==> config.mk <==
export PLATFORM = asap7
export DESIGN_NAME = twiddle_feed
export DESIGN_NICKNAME = d
export VERILOG_FILES = /design/src/rtl/twiddle_feed.sv
export SDC_FILE = /design/constraint.sdc
export NUM_CORES = 1
export LEC_CHECK = 0
export BUFFER_PORTS_ARGS = -buffer_cell BUFx2_ASAP7_75t_R
export CAP_MARGIN = 0
export CORE_UTILIZATION = 52
export CORNER = TC
export DETAILED_ROUTE_END_ITERATION = 10
export PLACE_DENSITY = 0.93
export SYNTH_ARGS = -nofsm -noshare
export SYNTH_HDL_FRONTEND = slang
export SYNTH_SLANG_ARGS = --single-unit
==> constraint.sdc <==
# times in ps, capacitances in fF
create_clock -name clk -period 325 [get_ports clk]
set_input_delay 32.5 -clock clk [delete_from_list [all_inputs] [get_ports clk]]
set_output_delay 32.5 -clock clk [all_outputs]
set_load 3 [all_outputs]
==> src/rtl/twiddle_feed.sv <==
`default_nettype none
// +------------------------------------------------------------------------+
// | twiddle_feed: pairs radix-4 16-pt FFT samples with W16 twiddles and    |
// | feeds the complex multiplier through one valid/ready register slice.   |
// | Revision: 1.0                                                          |
// +------------------------------------------------------------------------+
module twiddle_feed #(
  parameter int DW = 64
) (
  input  logic          clk,
  input  logic          rst_n,
  input  logic          in_valid,
  output logic          in_ready,
  input  logic [DW-1:0] in_re,
  input  logic [DW-1:0] in_im,
  input  logic          in_last,
  output logic          out_valid,
  input  logic          out_ready,
  output logic [DW-1:0] out_x,
  output logic [DW-1:0] out_y,
  output logic [DW-1:0] out_l,
  output logic [DW-1:0] out_m,
  output logic [3:0]    out_idx,
  output logic          out_last,
  output logic          err
);

  // Q1.63 codes, round-half-away-from-zero of v*2^63
  localparam logic [DW-1:0] C_ONE     = DW'(64'h7FFF_FFFF_FFFF_FFFF);
  localparam logic [DW-1:0] C_NEG_ONE = DW'(64'h8000_0000_0000_0001);
  localparam logic [DW-1:0] C_C1      = DW'(64'd8521284645587064995);
  localparam logic [DW-1:0] C_S1      = DW'(64'd3529631669043774883);
  localparam logic [DW-1:0] C_C2      = DW'(64'd6521908912666391106);
  localparam logic [DW-1:0] C_NC1     = -C_C1;
  localparam logic [DW-1:0] C_NS1     = -C_S1;
  localparam logic [DW-1:0] C_NC2     = -C_C2;

  logic [3:0]    r_cnt;
  logic          r_err;
  logic          r_valid;
  logic [DW-1:0] r_x;
  logic [DW-1:0] r_y;
  logic [DW-1:0] r_l;
  logic [DW-1:0] r_m;
  logic [3:0]    r_idx;
  logic          r_last;

  logic          w_accept;
  logic          w_cnt_last;
  logic [3:0]    w_exp;
  logic [DW-1:0] w_rom_l;
  logic [DW-1:0] w_rom_m;

  assign in_ready   = !r_valid || out_ready;
  assign w_accept   = in_valid && in_ready;
  assign w_cnt_last = (r_cnt == 4'd15);
  // 2x2-bit product never exceeds 9, so it fits without wrap
  assign w_exp      = {2'b00, r_cnt[3:2]} * {2'b00, r_cnt[1:0]};

  always_comb begin
    w_rom_l = '0;
    w_rom_m = '0;
    case (w_exp)
      4'd0: begin w_rom_l = C_ONE; w_rom_m = '0;        end
      4'd1: begin w_rom_l = C_C1;  w_rom_m = C_NS1;     end
      4'd2: begin w_rom_l = C_C2;  w_rom_m = C_NC2;     end
      4'd3: begin w_rom_l = C_S1;  w_rom_m = C_NC1;     end
      4'd4: begin w_rom_l = '0;    w_rom_m = C_NEG_ONE; end
      4'd6: begin w_rom_l = C_NC2; w_rom_m = C_NC2;     end
      4'd9: begin w_rom_l = C_NC1; w_rom_m = C_S1;      end
      default: begin w_rom_l = '0; w_rom_m = '0;        end
    endcase
  end

  always_ff @(posedge clk or negedge rst_n) begin
    if (!rst_n) begin
      r_cnt   <= 4'd0;
      r_err   <= 1'b0;
      r_valid <= 1'b0;
      r_x     <= '0;
      r_y     <= '0;
      r_l     <= '0;
      r_m     <= '0;
      r_idx   <= 4'd0;
      r_last  <= 1'b0;
    end else begin
      if (w_accept) begin
        r_valid <= 1'b1;
        r_x     <= in_re;
        r_y     <= in_im;
        r_l     <= w_rom_l;
        r_m     <= w_rom_m;
        r_idx   <= r_cnt;
        r_last  <= w_cnt_last;
        // an early in_last resynchronises the frame to start over at 0
        r_cnt   <= (in_last || w_cnt_last) ? 4'd0 : r_cnt + 4'd1;
        if (in_last != w_cnt_last) begin
          r_err <= 1'b1;
        end
      end else if (out_ready) begin
        r_valid <= 1'b0;
      end
    end
  end

  assign out_valid = r_valid;
  assign out_x     = r_x;
  assign out_y     = r_y;
  assign out_l     = r_l;
  assign out_m     = r_m;
  assign out_idx   = r_idx;
  assign out_last  = r_last;
  assign err       = r_err;

endmodule
`default_nettype wire

== Yosys cells after proc, flatten, opt, wreduce, memory -nomap -nowiden ==
Cells that the tools add are included.

* $add $sub $neg: 1
* $mul: 1
* Equal/unequal tests: 8
* Muxes and demuxes: 5
* Reductions and logical operators: 8

{| class="wikitable"
|+ Operators by type and width
! kind !! number
|-
| 64-bit case mux with 6 select lines || 1
|-
| 64-bit case mux with 5 select lines || 1
|-
| 4-bit by 2-bit equality test with 1-bit output (second input constant) || 2
|-
| 4-bit by 3-bit equality test with 1-bit output (second input constant) || 2
|-
| 4-bit equality test (second input constant) || 2
|-
| 4-bit by 1-bit adder with 4-bit output (second input constant) || 1
|-
| 4-bit by 1-bit equality test with 1-bit output (second input constant) || 1
|-
| 4-bit zero test || 1
|-
| 2-bit by 2-bit multiplier with 4-bit output || 1
|-
| 4-bit 2-to-1 mux || 1
|-
| 1-bit logical OR || 2
|-
| 1-bit 2-to-1 mux || 2
|-
| 2-bit AND reduction || 1
|-
| 2-bit nonzero test || 1
|-
| 2-bit OR reduction || 1
|-
| 1-bit logical AND || 1
|-
| 1-bit zero test || 1
|-
| 1-bit inequality test || 1
|}

* Bits in registers: 267
* Input bits: 133
* Output and inout bits: 264
* Logic and storage cells: 32

== Longest topological paths before layout ==
Gate-level depths: netlist of run 1.

* Word-level depth: 4
* Depth in mapped cells: 5
* Mapped depth without buffers: 3

== Least setup slack after synthesis of run 1 ==
No wires, ideal clock.

* Path kind: reg2reg
* Start point: register r_cnt[0]
* End point: register r_cnt[3]
* Library setup time: 23.9 ps
* Arrival time: 199.6 ps
* Required time: 301.1 ps
* Slack: 101.6 ps
* Cell stages (with the launch flop): 5
* Buffers on the path: 1
* Period minus slack after synthesis: 223.4 ps
* Cells stage by stage: DFFASRHQNx1 > BUFx2 > OR3x1 > OR4x1 > OAI21x1

* Longest elaborated chain between the ends: 3
* Elaborated cells on any way between the ends: 4
* Those cells by class: add/sub: 1; eq/ne: 1; mux: 1; reduce/logical: 1

{| class="wikitable"
|+ Ends and longest elaborated chain
! element !! line !! text
|-
| start: declaration || 38 || <nowiki>logic [3:0] r_cnt;</nowiki>
|-
| start signal: assignment || 96 || <nowiki>r_cnt <= (in_last || w_cnt_last) ? 4'd0 : r_cnt + 4'd1;</nowiki>
|-
| branches (longest 2 deep; another with 4-bit by 1-bit adder with 4-bit output) || n/a ||
|-
| 4-bit 2-to-1 mux (*) || 96 ||
|}

Every way passes the cells marked *.
A chain may end at the register's enable or synchronous reset.

== Worst setup path in the final report of run 1 ==
* Start point: register r_valid, in the netlist out_valid
* End point: register r_y[38], in the netlist out_y[38]

* Longest elaborated chain between the ends: 3

{| class="wikitable"
|+ Ends and longest elaborated chain
! element !! line !! text
|-
| start: declaration || 40 || <nowiki>logic r_valid;</nowiki>
|-
| start signal: assignment || 79 || <nowiki>r_valid <= 1'b0;</nowiki>
|-
| start signal: assignment || 88 || <nowiki>r_valid <= 1'b1;</nowiki>
|-
| start signal: assignment || 101 || <nowiki>r_valid <= 1'b0;</nowiki>
|-
| 1-bit zero test || 54 || <nowiki>assign in_ready = !r_valid || out_ready;</nowiki>
|-
| 1-bit logical OR || 54 ||
|-
| 1-bit logical AND || 55 || <nowiki>assign w_accept = in_valid && in_ready;</nowiki>
|-
| end signal: assignment || 90 || <nowiki>r_y <= in_im;</nowiki>
|-
| end: declaration || 42 || <nowiki>logic [DW-1:0] r_y;</nowiki>
|}

No other way between the ends.

==> results of run 1 <==
-- worst paths after layout --
check                           startpoint   endpoint  slack [ps]  cells after the start
worst max-delay path             out_valid  out_y[38]          39                      4
worst max register to register   out_valid  out_y[38]          39                      4
worst min register to register   out_l[56]  out_l[56]          57                      1
worst min-delay path              in_re[7]   out_x[7]           3                      4
max in group asynchronous            rst_n  out_y[14]         253                      4
min in group asynchronous            rst_n  out_x[46]           6                      4
-- through the flow --
step / power, mW / worst slack (ps)
2_1_floorplan: 0.950 / 102
4_1_cts: 1.64 / 52.8
6_report: 1.67 / 39.1
3_3_place_gp: 1.09 / 60.1
5_1_grt: 1.71 / 37.3
3_5_place_dp: 1.09 / 58.0
-- tightest hold or removal path, delay by kind of cell --
| kind | cells | cell delay (ps) |
|---|---|---|
| AO/OA/AOI/OAI | 1 | 18 |
| AND/OR/NAND/NOR | 1 | 19 |
| buffers and inverters | 2 | 33 |
-- cells in the mapped netlist --
cell type	n	share of area, %
AND2x2	133	11
AND3x1	5	0.40
AND4x1	2	0.19
AO21x1	142	11
AOI211x1	2	0.32
AOI21x1	6	0.63
AOI22x1	1	0.13
BUFx12f	1	0.24
BUFx2	125	8.3
BUFx3	7	0.56
BUFx4f	2	0.21
BUFx6f	11	1.5
DFFASRHQNx1	159	55
INVx1	160	6.3
NAND2x1	7	0.56
NOR2x1	5	0.40
OA211x2	5	0.53
OA21x2	9	0.83
OA31x2	1	0.20
OAI21x1	3	0.32
OAI22x1	3	0.40
OR2x2	4	0.32
OR3x1	4	0.32
OR4x1	2	0.19
TIEHIx1	1	0.040
XNOR2x2	5	0.73
-- power by group through the flow --
stage | combinational [mW] | sequential [mW] | clock [mW]
detailed placement | 0.500 | 0.594 | 0
CTS | 0.544 | 0.583 | 0.512
finish | 0.568 | 0.586 | 0.519
global placement | 0.494 | 0.591 | 0
floorplan | 0.366 | 0.583 | 0
global route | 0.586 | 0.589 | 0.537
-- layout make-up --
type | instances | area share (%)
clock buffer | 18 | 2.20
timing repair buffer | 651 | 29.6
tap | 106 | 1.90
multi-input combinational | 339 | 19.2
clock inverter | 13 | 1.52
inverter | 160 | 4.30
sequential | 159 | 37.1
tie | 159 | 4.28
-- cells by family after synthesis --
| kind of cell | count (synthesis) | share of synthesized area (%) |
|---|---|---|
| buffers and inverters | 306 | 17.1 |
| AOI/OAI and AO/OA | 172 | 14.6 |
| and+or+nand+nor | 162 | 12.9 |
| DFF | 159 | 54.6 |
| xor gates and xnor gates | 5 | 0.727 |
| other | 1 | 0.0397 |
-- per-layer routing --
metal  vias to the layer above  wire length, um
M3                        1171             1830
M1                        3524                -
M2                        5205              908
M5                           0              251
M6                           0                0
M7                           -                0
M4                         277              517
-- flip-flops by register name, indices dropped and copies added, names as in the netlist --
| signal | flops |
|---|---|
| out_m | 10 |
| r_cnt | 4 |
| out_l | 11 |
| err | 1 |
| out_x | 64 |
| out_valid | 1 |
| out_y | 64 |
| out_idx | 4 |
==> summary by stage, run 1 <==
Finish
The leading cell type in the layout, fill and taps excluded is BUFx2. The filler cells instantiated in the layout total roughly 760. After routing the design area is 163 sq um. The antenna diode count is 0. The finished layout holds 1605 standard cells, fillers aside.

The relative area change from synthesis to final layout is 47.5%. In the layout the commonest cells are BUFx2, INVx1, DFFASRHQNx1, TIEHIx1, AO21x1. In the final design database the tool counted approximately 1600 nets. The post-route netlist has between 50% and 60% of its cells at a drive strength greater than 1.

The post-layout utilization of the core is approximately four fifths. The multi-input combinational cell area is between 30 and 40 sq um. The sequential cell area is around 60 sq um.

Pwr
The clock share of power is a little under a third. For this design the total switching power over the nets is between 600 and 700 uW. The share of power burned in registers is a little over a third. The switching share of power is around 37%. Internal power comes to approximately 1.0 mW. The analysis attributes to cell leakage a power of around 120 nW. In this run the power density over the cells is 10300 nW/um^2. The worst IR drop on VDD is 4.88 mV. The combinational group share of total power is about a third.

STA
The worst max-slew margin expressed relative to the limit is between 30% and 40%. The setup skew after layout is between 4 and 5 ps. The number of max-slew violations in the final report was 0. The share of the clock period used by the worst path after layout is about 88%. The final critical path time including I/O delays and setup is roughly 290 ps.

The tightest hold path in the finished design has a slack of 3.11 ps. The top achievable clock speed is 3500 MHz. Setup repair after global routing left no endpoint under its margin. Summed over all failing endpoints, the final setup total negative slack is 0 ps.

Setup violations remaining at the end of the flow were counted as 0. The number of hold-slack violations in the final timing report is 0. The transition at the pin with the smallest max-transition slack is around 200 ps.

Critical path
The critical path's slowest cell is OA21x2. Walking the worst path, the cells encountered are OA21x2 -> BUFx10 -> AND2x2 -> AO21x1. Data on the critical path arrives at its endpoint at between 300 and 400 ps.

The largest fanout of any net on the critical path is 48. The worst setup path is captured at a register. The kind of cell adding the most delay to the critical path is compound AO/OA/AOI/OAI gates. Together, buffers and inverters on the worst path number 1. The nature of the critical path startpoint is a register. The type of the worst setup path is register to register. The required time at the endpoint of the critical path is 388 ps.

The maximum single-stage delay on the critical path is a little over 70 ps.

Clock tree
The clock-pin transition on the worst setup and hold timing paths is ~18 ps. Counting along the longest clock path gives a buffer depth of 2. The tree built by TritonCTS fans out to between 150 and 200 sinks.

Clock latency on the worst-skew pair, taken at its later pin, is between 80 and 90 ps. Once the clock tree was built, the setup fixing pass inserted 0 buffers. CTS placed an instance of BUFx4 at the clock tree root. Clock tree synthesis inserted a total of 17 buffers.

In this run, post-CTS repair resized a total of 0 instances. After clock tree synthesis, the flow added hold-fix buffers numbering ~210. TritonCTS built the clock tree.

The depth of the CTS H-tree is 4.

Drt
The detail route stage leaves a number of antenna-violating nets equal to 0. The routed length per instance is approximately 2.2 um. The detailed-route vias per instance is 6.34.

After detailed routing, the number of remaining DRC violations is 0. For this block, the via count after detailed routing is slightly above 10000. The pre-antenna-repair detailed-routing pass consisted of 4 iterations. The total routed wirelength is 3.51 mm. The number of DRC markers after the initial detailed-route iteration is between 150 and 200.

Global routing
The global routing M3 resource utilization is 31.5%. The first global-routing pass estimated between 5 and 6 mm of wire. The total congestion overflow after global routing is 0. The overall fraction of global-route tracks in use is 14.5%. For this run, global-route usage on M4 was measured as under 10%.

The M2 usage is a little over a quarter. The layer with the highest usage is M3. The pin count of the biggest net entering global routing is 90.

The number of global-route vias before repair is about 9500.

Hold path
The path type of the worst min-delay path is primary input to register.

Placed design
Buffers placed on the I/O ports in this run total ~400. The cell count after placement is approximately 1300. After detailed placement, the total cell area comes to about 140 sq um. The half-perimeter wire length after detailed placement is 2.03 mm. At the end of routability-driven placement, the weighted congestion stood at approximately 0.56.

Synthesis
The sequential cell area fraction in the yosys report is 54.6%. The synthesized area per cell is 0.137 sq um. For this run, the number of Yosys warnings is 1. The post-synthesis register bit count is 159. Summing every instance area after synthesis gives around 110 sq um. The synthesized netlist cell count is between 800 and 900. The synthesized netlist contains 26 unique library cells.

Die
In this run the core area contains between 50 and 60 standard-cell rows. The initial utilization of the core area, before any placement, comes to a little over half. The width of the die is around 17 um.

The placeable core region is 208 sq um. The die span in y is about 17 um. The die covers 274 sq um. Pin placement for this block handled roughly 400 I/O pins.

Status
The run finished with clean final reports.

Flow run
Across the run, the number of max-cap violations was 0.
No activity file was read; power rests on OpenSTA's default activity.
==> run 2, diff against run 1 <==
- CORE_MARGIN: default -> 1.2
- TNS_END_PERCENT: default -> 30
==> run 2 against run 1 <==
Routed wire length decreased by 3.7%. Cell count shrank 0.87%. Fmax grew 2.1%. Core utilization down 0.074 points. Total power about the same. Die area grew 4.9%.
==> summary by stage, run 2 (synthesized netlist as in run 1, its figures left out) <==
Status
The flow ran to the end, and the final reports show no timing, DRC or antenna violations.

Critical path
In this run the worst path has a maximum fanout of 45. The cell depth of the worst setup path is 5. STA classifies the critical path endpoint as a register. Walking the worst path, the cells encountered are OA21x2 -> BUFx10 -> BUFx6f -> AND2x2 -> AO21x1. The nature of the critical path startpoint is a register. For the worst setup path, the data required time is between 300 and 400 ps. The type of the worst setup path is register to register. For the worst setup path, the data arrival time is about 340 ps. The sum of buffers and inverters on the critical path is 2. The kind of cell adding the most delay to the critical path is flip-flops.

The worst register-to-register path has a depth of 5. Among all stages on the critical path, the largest delay is contributed by DFFASRHQNx1. For this run, the slowest stage of the critical path takes approximately 73 ps.

Drt
The M4 wire length is about 550 um. The residual antenna-violating net count after detailed routing is 0. Summed over all layers, the routed wires come to 3.38 mm. In this run, the number of DRC markers left after iteration 0 of detailed routing was between 200 and 300. In the final routing, the length of wire on M2 measures 906 um.

The post-detailed-route DRC marker count is 0. Dividing the detail-routed wire length by the instance count gives roughly 2.1 um. The detailed-route vias per instance is around 6.2. Summed over all nets, wire length on M3 after detailed routing comes to around 1.7 mm. The number of detailed-route iterations in the first pass is 4. For this block, the via count after detailed routing is 9911.

Die
Pin placement for this block handled roughly 400 I/O pins. The row count is 53. From bottom edge to top edge, the die measures ~17 um. The width of the die is 17.0 um. The die outline area is approximately 290 sq um. For this configuration, the core starts out at a cell density of a little over half. The placeable core region is 207 sq um.

Finish
The library cells used most frequently in the layout, excluding fill and tap cells, are BUFx2, INVx1, DFFASRHQNx1, TIEHIx1, AO21x1. In the final layout, the multi-input gates occupy slightly above 30 sq um. Leaving out fill and tap cells, the most frequent cell in the layout is BUFx2.

0 antenna diodes ended up in the layout. In the final layout, the share of cells above drive strength 1 is 55.6%. For this run, the post-layout net count is 1605. After filler insertion, the fill cell instance count of the layout stands at 741. In the final layout, flip-flops and latches occupy 60.3 sq um. The finished layout holds ~1600 standard cells, fillers aside.

Relative to the synthesized area, the layout overhead comes to 46.8%.

STA
The number of hold-slack violations in the final timing report came to 0. Of the available clock period, the critical path in the final layout requires 86.2%. Setup repair after global routing left no endpoint under its margin. The final critical path time including I/O delays and setup is 280 ps. At the pin with the least slew margin, the transition time is ~170 ps.

Derived from the worst setup path, the maximum achievable clock frequency is around 3600 MHz. Clock skew on the completed layout was measured at 5.62 ps. Adding up every negative setup slack in the final design gives 0 ps. The worst pin sits at a relative slew slack of roughly 47%. The number of max-slew violations in the final report is 0. The number of endpoints failing setup at the final stage is 0.

Pwr
Of the total power, registers draw 34.9%. The clock network is responsible for between 30% and 40% of the overall power. The overall power of the completed layout is between 1.5 and 2 mW. The worst IR drop on VDD is 4.37 mV. The net switching power figure is a little over 600 uW. The combinational group share of total power is approximately 34%. The switching share of power is 36.7%. The internal portion of the total power is between 1 and 1.5 mW. The power per cell area is 10300 nW/um^2. In this run the static leakage power is between 100 and 150 nW.

Placed design
After legalization and detailed placement, the total HPWL measured 2.12 mm. The cell count after placement is between 1000 and 1500. The global placer's final weighted congestion is about 0.56. The total of buffers placed on input and output ports is slightly below 400.

Global routing
The total overflow left after global routing is 0. The number of global-route vias before repair is between 9000 and 10000. The overall fraction of global-route tracks in use is a little over an eighth. The first global-routing pass estimated ~4.9 mm of wire. Entering global routing, the biggest net connects 90 pins.

Hold path
The tightest min-delay check is of the primary input to register type. Along the worst hold path, the cell count comes to 4.

Clock tree
Counting every sink on the clock net gives roughly 160. In this run the number of H-tree levels came out at 4. The number of buffers inserted by post-CTS setup repair is 0. Clock-pin slew was measured on the worst setup and hold paths at between 15 and 20 ps.

The number of hold-repair buffers added at the cts stage is approximately 210. The number of gates resized after CTS is 0. At the later pin of the worst-skew pair, clock insertion delay measures between 80 and 90 ps. The clock root buffer master is BUFx4.

TritonCTS created 17 clock buffers. The deepest clock path buffer count is 2. TritonCTS built the clock tree.

Flow run
Max-cap violations in this run came to 0.
-- run 2: cell count changes in the layout (fill, tap and decap cells not counted), sizes merged --
cell     previous run  this run
CKINVDC             5         6
BUF               669       655
INV               168       167
-- run 2: final timing paths --
| check | to | startpoint | slack (ps) |
|---|---|---|---|
| max in group asynchronous | r_cnt[2] | rst_n | 207 |
| max | out_x[0] | out_valid | 45 |
| max reg2reg | out_x[0] | out_valid | 45 |
| min | out_y[53] | in_im[53] | 3 |
| min in group asynchronous | out_y[40] | rst_n | 16 |
| min reg2reg | out_l[62] | out_l[62] | 57 |
-- run 2: per-stage QoR --
step / setup slack, ps / area (sq um) / hold WS (ps) / utilization, %
after floorplan: 102 / 117 / 11.3 / -
after global placement: 72.7 / 139 / 57.0 / 67.0
after detailed placement: 69.2 / 139 / 56.8 / 67.0
after CTS: 64.8 / 160 / 0.0410 / 77.4
after global routing: 46.1 / 162 / -0.189 / 78.2
final: 45.0 / 162 / 3.13 / 78.2
-- run 2: metal layers --
layer | global-route usage, % | up-vias | share of wire (%)
M4 | 6.44 | 231 | 16
M6 | 0 | 0 | 0
M3 | 29.0 | 1141 | 51
M7 | 0 | - | 0
M5 | 4.76 | 0 | 6.0
M2 | 25.4 | 5044 | 27
M1 | - | 3495 | -
-- run 2: final cells by class --
class / instances / share of cell area [%]
inverter: 160 / 4.32
tie: 159 / 4.30
sequential: 159 / 37.2
clock inverter: 13 / 1.66
timing repair buffer: 636 / 29.0
clock buffer: 19 / 2.31
tap: 106 / 1.91
multi-input combinational: 339 / 19.2
-- run 2: power by group through the flow --
stage          clock (mW)  sequential, mW  combinational [mW]
3_5_place_dp            0           0.591               0.504
3_3_place_gp            0           0.589               0.498
6_report            0.524           0.584               0.565
4_1_cts             0.524           0.581               0.549
2_1_floorplan           0           0.583               0.366
5_1_grt             0.542           0.586               0.587
-- run 2: worst min-delay path, cell delays in order --
cell and delay [ps]:
BUFx2 15, BUFx2 17, AND2x2 19, AO21x1 18
==> run 3, diff against run 2 <==
- CORE_UTILIZATION: 52 -> 49
- PLACE_DENSITY: 0.93 -> 0.88
- clock period: 325 -> 294 ps (I/O delays scaled with it)
==> run 3 against run 2 <==
Sequential share of layout area shrank 0.50 points. Non-clock buffer count grew 38. Fmax grew 3.0%. Sequential cell count is the same. Sequential power grew 10%. Total power grew 10%. Register-to-register slack lost 23 ps. Critical path depth shrank 2. Die area grew 5.2%. Clock-buffer cell count is the same. Core utilization shrank 4.3 points. Highest routed layer unchanged.
==> summary by stage, run 3 (synthesized netlist as in run 1, its figures left out) <==
Hold path
The worst hold path begins at in_last. The worst hold path belongs to the class primary input to register.

Critical path
The required time at the endpoint of the critical path is 357 ps. The largest fanout of any net on the critical path is 87. The type of the worst setup path is register to register. The worst setup path startpoint is out_valid. Data arrives at the worst endpoint at 335 ps. The critical path capture point type is a register. In this run the number of cells on the critical path is 3.

The kind of cell adding the most delay to the critical path is flip-flops. The launch instance of the worst register-to-register path is out_valid. Traced cell by cell, the critical path runs through OAI21x1 -> BUFx6f -> AO21x1. The slack of the worst reg-to-reg path is roughly 22 ps. The slowest stage of the critical path is the DFFASRHQNx1 cell.

The critical path endpoint is out_x[23]. The cell count of the worst reg-to-reg path is 3. In this design, the stage delay of the slowest critical-path cell is approximately 73 ps. STA classifies the critical path startpoint as a register. The critical register-to-register path endpoint is out_x[23]. Together, buffers and inverters on the worst path number 1.

STA
The summed negative setup slack over all endpoints is 0 ps. In this run the tightest slew margin relative to its limit is a little under a third. The clock period could shrink to around 270 ps. The top achievable clock speed is between 3000 and 4000 MHz.

The number of max-slew violations in the final report is 0. The number of hold-slack violations in the final timing report is 0. The final critical path takes up 92.5% of the cycle. For the pin with the worst max-slew slack, the measured transition is approximately 220 ps. The clock arrives with 6.62 ps of skew. Setup repair after global routing left no endpoint under its margin. The number of endpoints failing setup at the final stage is 0.

Placed design
The global placer's final weighted congestion is around 0.57. After detailed placement, the design holds a cell count of 1336. The placement-stage cell area is 139 sq um. During placement, the flow inserted port buffers numbering around 400. The half-perimeter wire length after detailed placement is 2.06 mm.

Pwr
Dividing total power by cell area gives a power density of ~11000 nW/um^2. The design draws roughly 1.8 mW. Summed over all cells, the static leakage comes to between 100 and 150 nW. The worst IR drop on VDD is between 5 and 6 mV.

Finish
In the final design database the tool counted roughly 1600 nets. Summing all multi-input logic gate instances after layout gives a little over 30 sq um. The ratio of cells with drive above 1 in the final layout is 56.6%. The number of non-filler instances in the completed layout is between 1500 and 2000.

Summing all non-filler instances in the final layout gives an area of around 160 sq um. The sequential cell area is ~60 sq um. From synthesis to final layout, the design area changed by 48.8%. In the layout the commonest cells are BUFx2, INVx1, DFFASRHQNx1, TIEHIx1, AO21x1. The library cell used most frequently in the layout, excluding fill and tap cells, is BUFx2. The antenna diode count is 0. Counting the fill cells in the layout gives around 830.

Drt
The number of DRC markers after the initial detailed-route iteration is roughly 200. The routed length per instance is approximately 2.0 um. The detailed-route vias per instance is about 6.1.

The post-detailed-route DRC marker count is 0. For this run, the detailed router's first-pass iteration total came to 4. After detailed routing, the total wire length is 3.34 mm.

The routed via count is 9888. The count of nets left with antenna violations once routing finished came out at 0.

Flow run
The number of maximum-capacitance constraint violations is 0.

Die
The row count is 55. The floorplan step defined a die boundary enclosing approximately 300 sq um. Once the floorplan was initialized, standard cells occupied 49.7% of the core. The die is between 15 and 20 um tall.

The top-level port count is between 300 and 400. Measured along the x axis, the die boundary spans around 17 um. The floorplan step defined a core boundary enclosing ~220 sq um.

Clock tree
The clock reaches the later pin of the worst-skew pair after ~85 ps. In this run, post-CTS repair resized a total of 0 instances. The deepest clock path buffer count is 2.

The tree built by TritonCTS fans out to 159 sinks. The total clock buffers created by CTS is 17. In this run the number of H-tree levels came out at 4. Buffers added to address setup during post-CTS repair amount to 0. TritonCTS built the clock tree.

The clock-pin transition on the worst setup and hold timing paths is between 15 and 20 ps. In this run the clock root is driven by a BUFx4.

Global routing
The total congestion overflow after global routing is 0. The number of global-route vias before repair is ~9600. The wire length of the first global-routing pass is 5.03 mm. The pin count of the biggest net entering global routing is 88. The overall fraction of global-route tracks in use is a little over an eighth.

Status
The run finished with clean final reports.
[run 3: cell types whose count changed in the layout (fill, tap and decap cells not counted), sizes merged]
| cell | delta |
|---|---|
| CKINVDC | -3 |
| INV | +2 |
| BUF | +38 |
[run 3: tightest hold or removal path, stage by stage]
cell and delay [ps]:
BUFx2 13, BUFx2 20, BUFx2 19, OR4x1 15, OAI21x1 7
[run 3: how the worst min path moves through the flow]
stage	cells past startpoint	end	slack, ps
2_1_floorplan	0	err	8
3_3_place_gp	1	out_y[7]	57
3_5_place_dp	3	out_valid	58
4_1_cts	4	out_x[8]	0.2
5_1_grt	5	r_cnt[3]	4
6_report	5	r_cnt[3]	7
[run 3: layer usage]
layer,wire length [um],global-route usage (%),vias up
M1,-,-,3570
M2,920,24.5,5051
M3,1700,28.3,1011
M4,510,6.55,256
M5,211,4.68,0
M6,0,0,0
M7,0,0,-
[run 3: cell type report]
class / count / share of cell area, %
multi-input cells: 339 / 19.0
flip-flops and latches: 159 / 36.7
clock buffers: 19 / 2.28
clock inverters: 12 / 1.15
well taps: 110 / 1.95
repair buffers: 674 / 30.4
inverters: 160 / 4.26
tie cells: 159 / 4.24
[run 3: per-stage QoR]
step / util [%] / hold slack, ps / setup slack (ps)
after floorplan: - / 8.24 / 70.6
after global placement: 62.6 / 56.6 / 49.8
after detailed placement: 62.6 / 57.7 / 44.7
after CTS: 73.8 / 0.181 / 33.8
after global routing: 73.9 / 4.38 / 25.3
final: 73.9 / 6.90 / 22.0
[run 3: where the power goes]
part	switching, mW	internal, mW
Combinational	0.356	0.277
Sequential	0.0350	0.608
Clock	0.276	0.288
[run 3: repair_timing]
action | in CTS | in global routing
hold endpoints to repair | 180 | 1
hold buffers | 264 | 1
setup endpoints to repair | 0 | 0
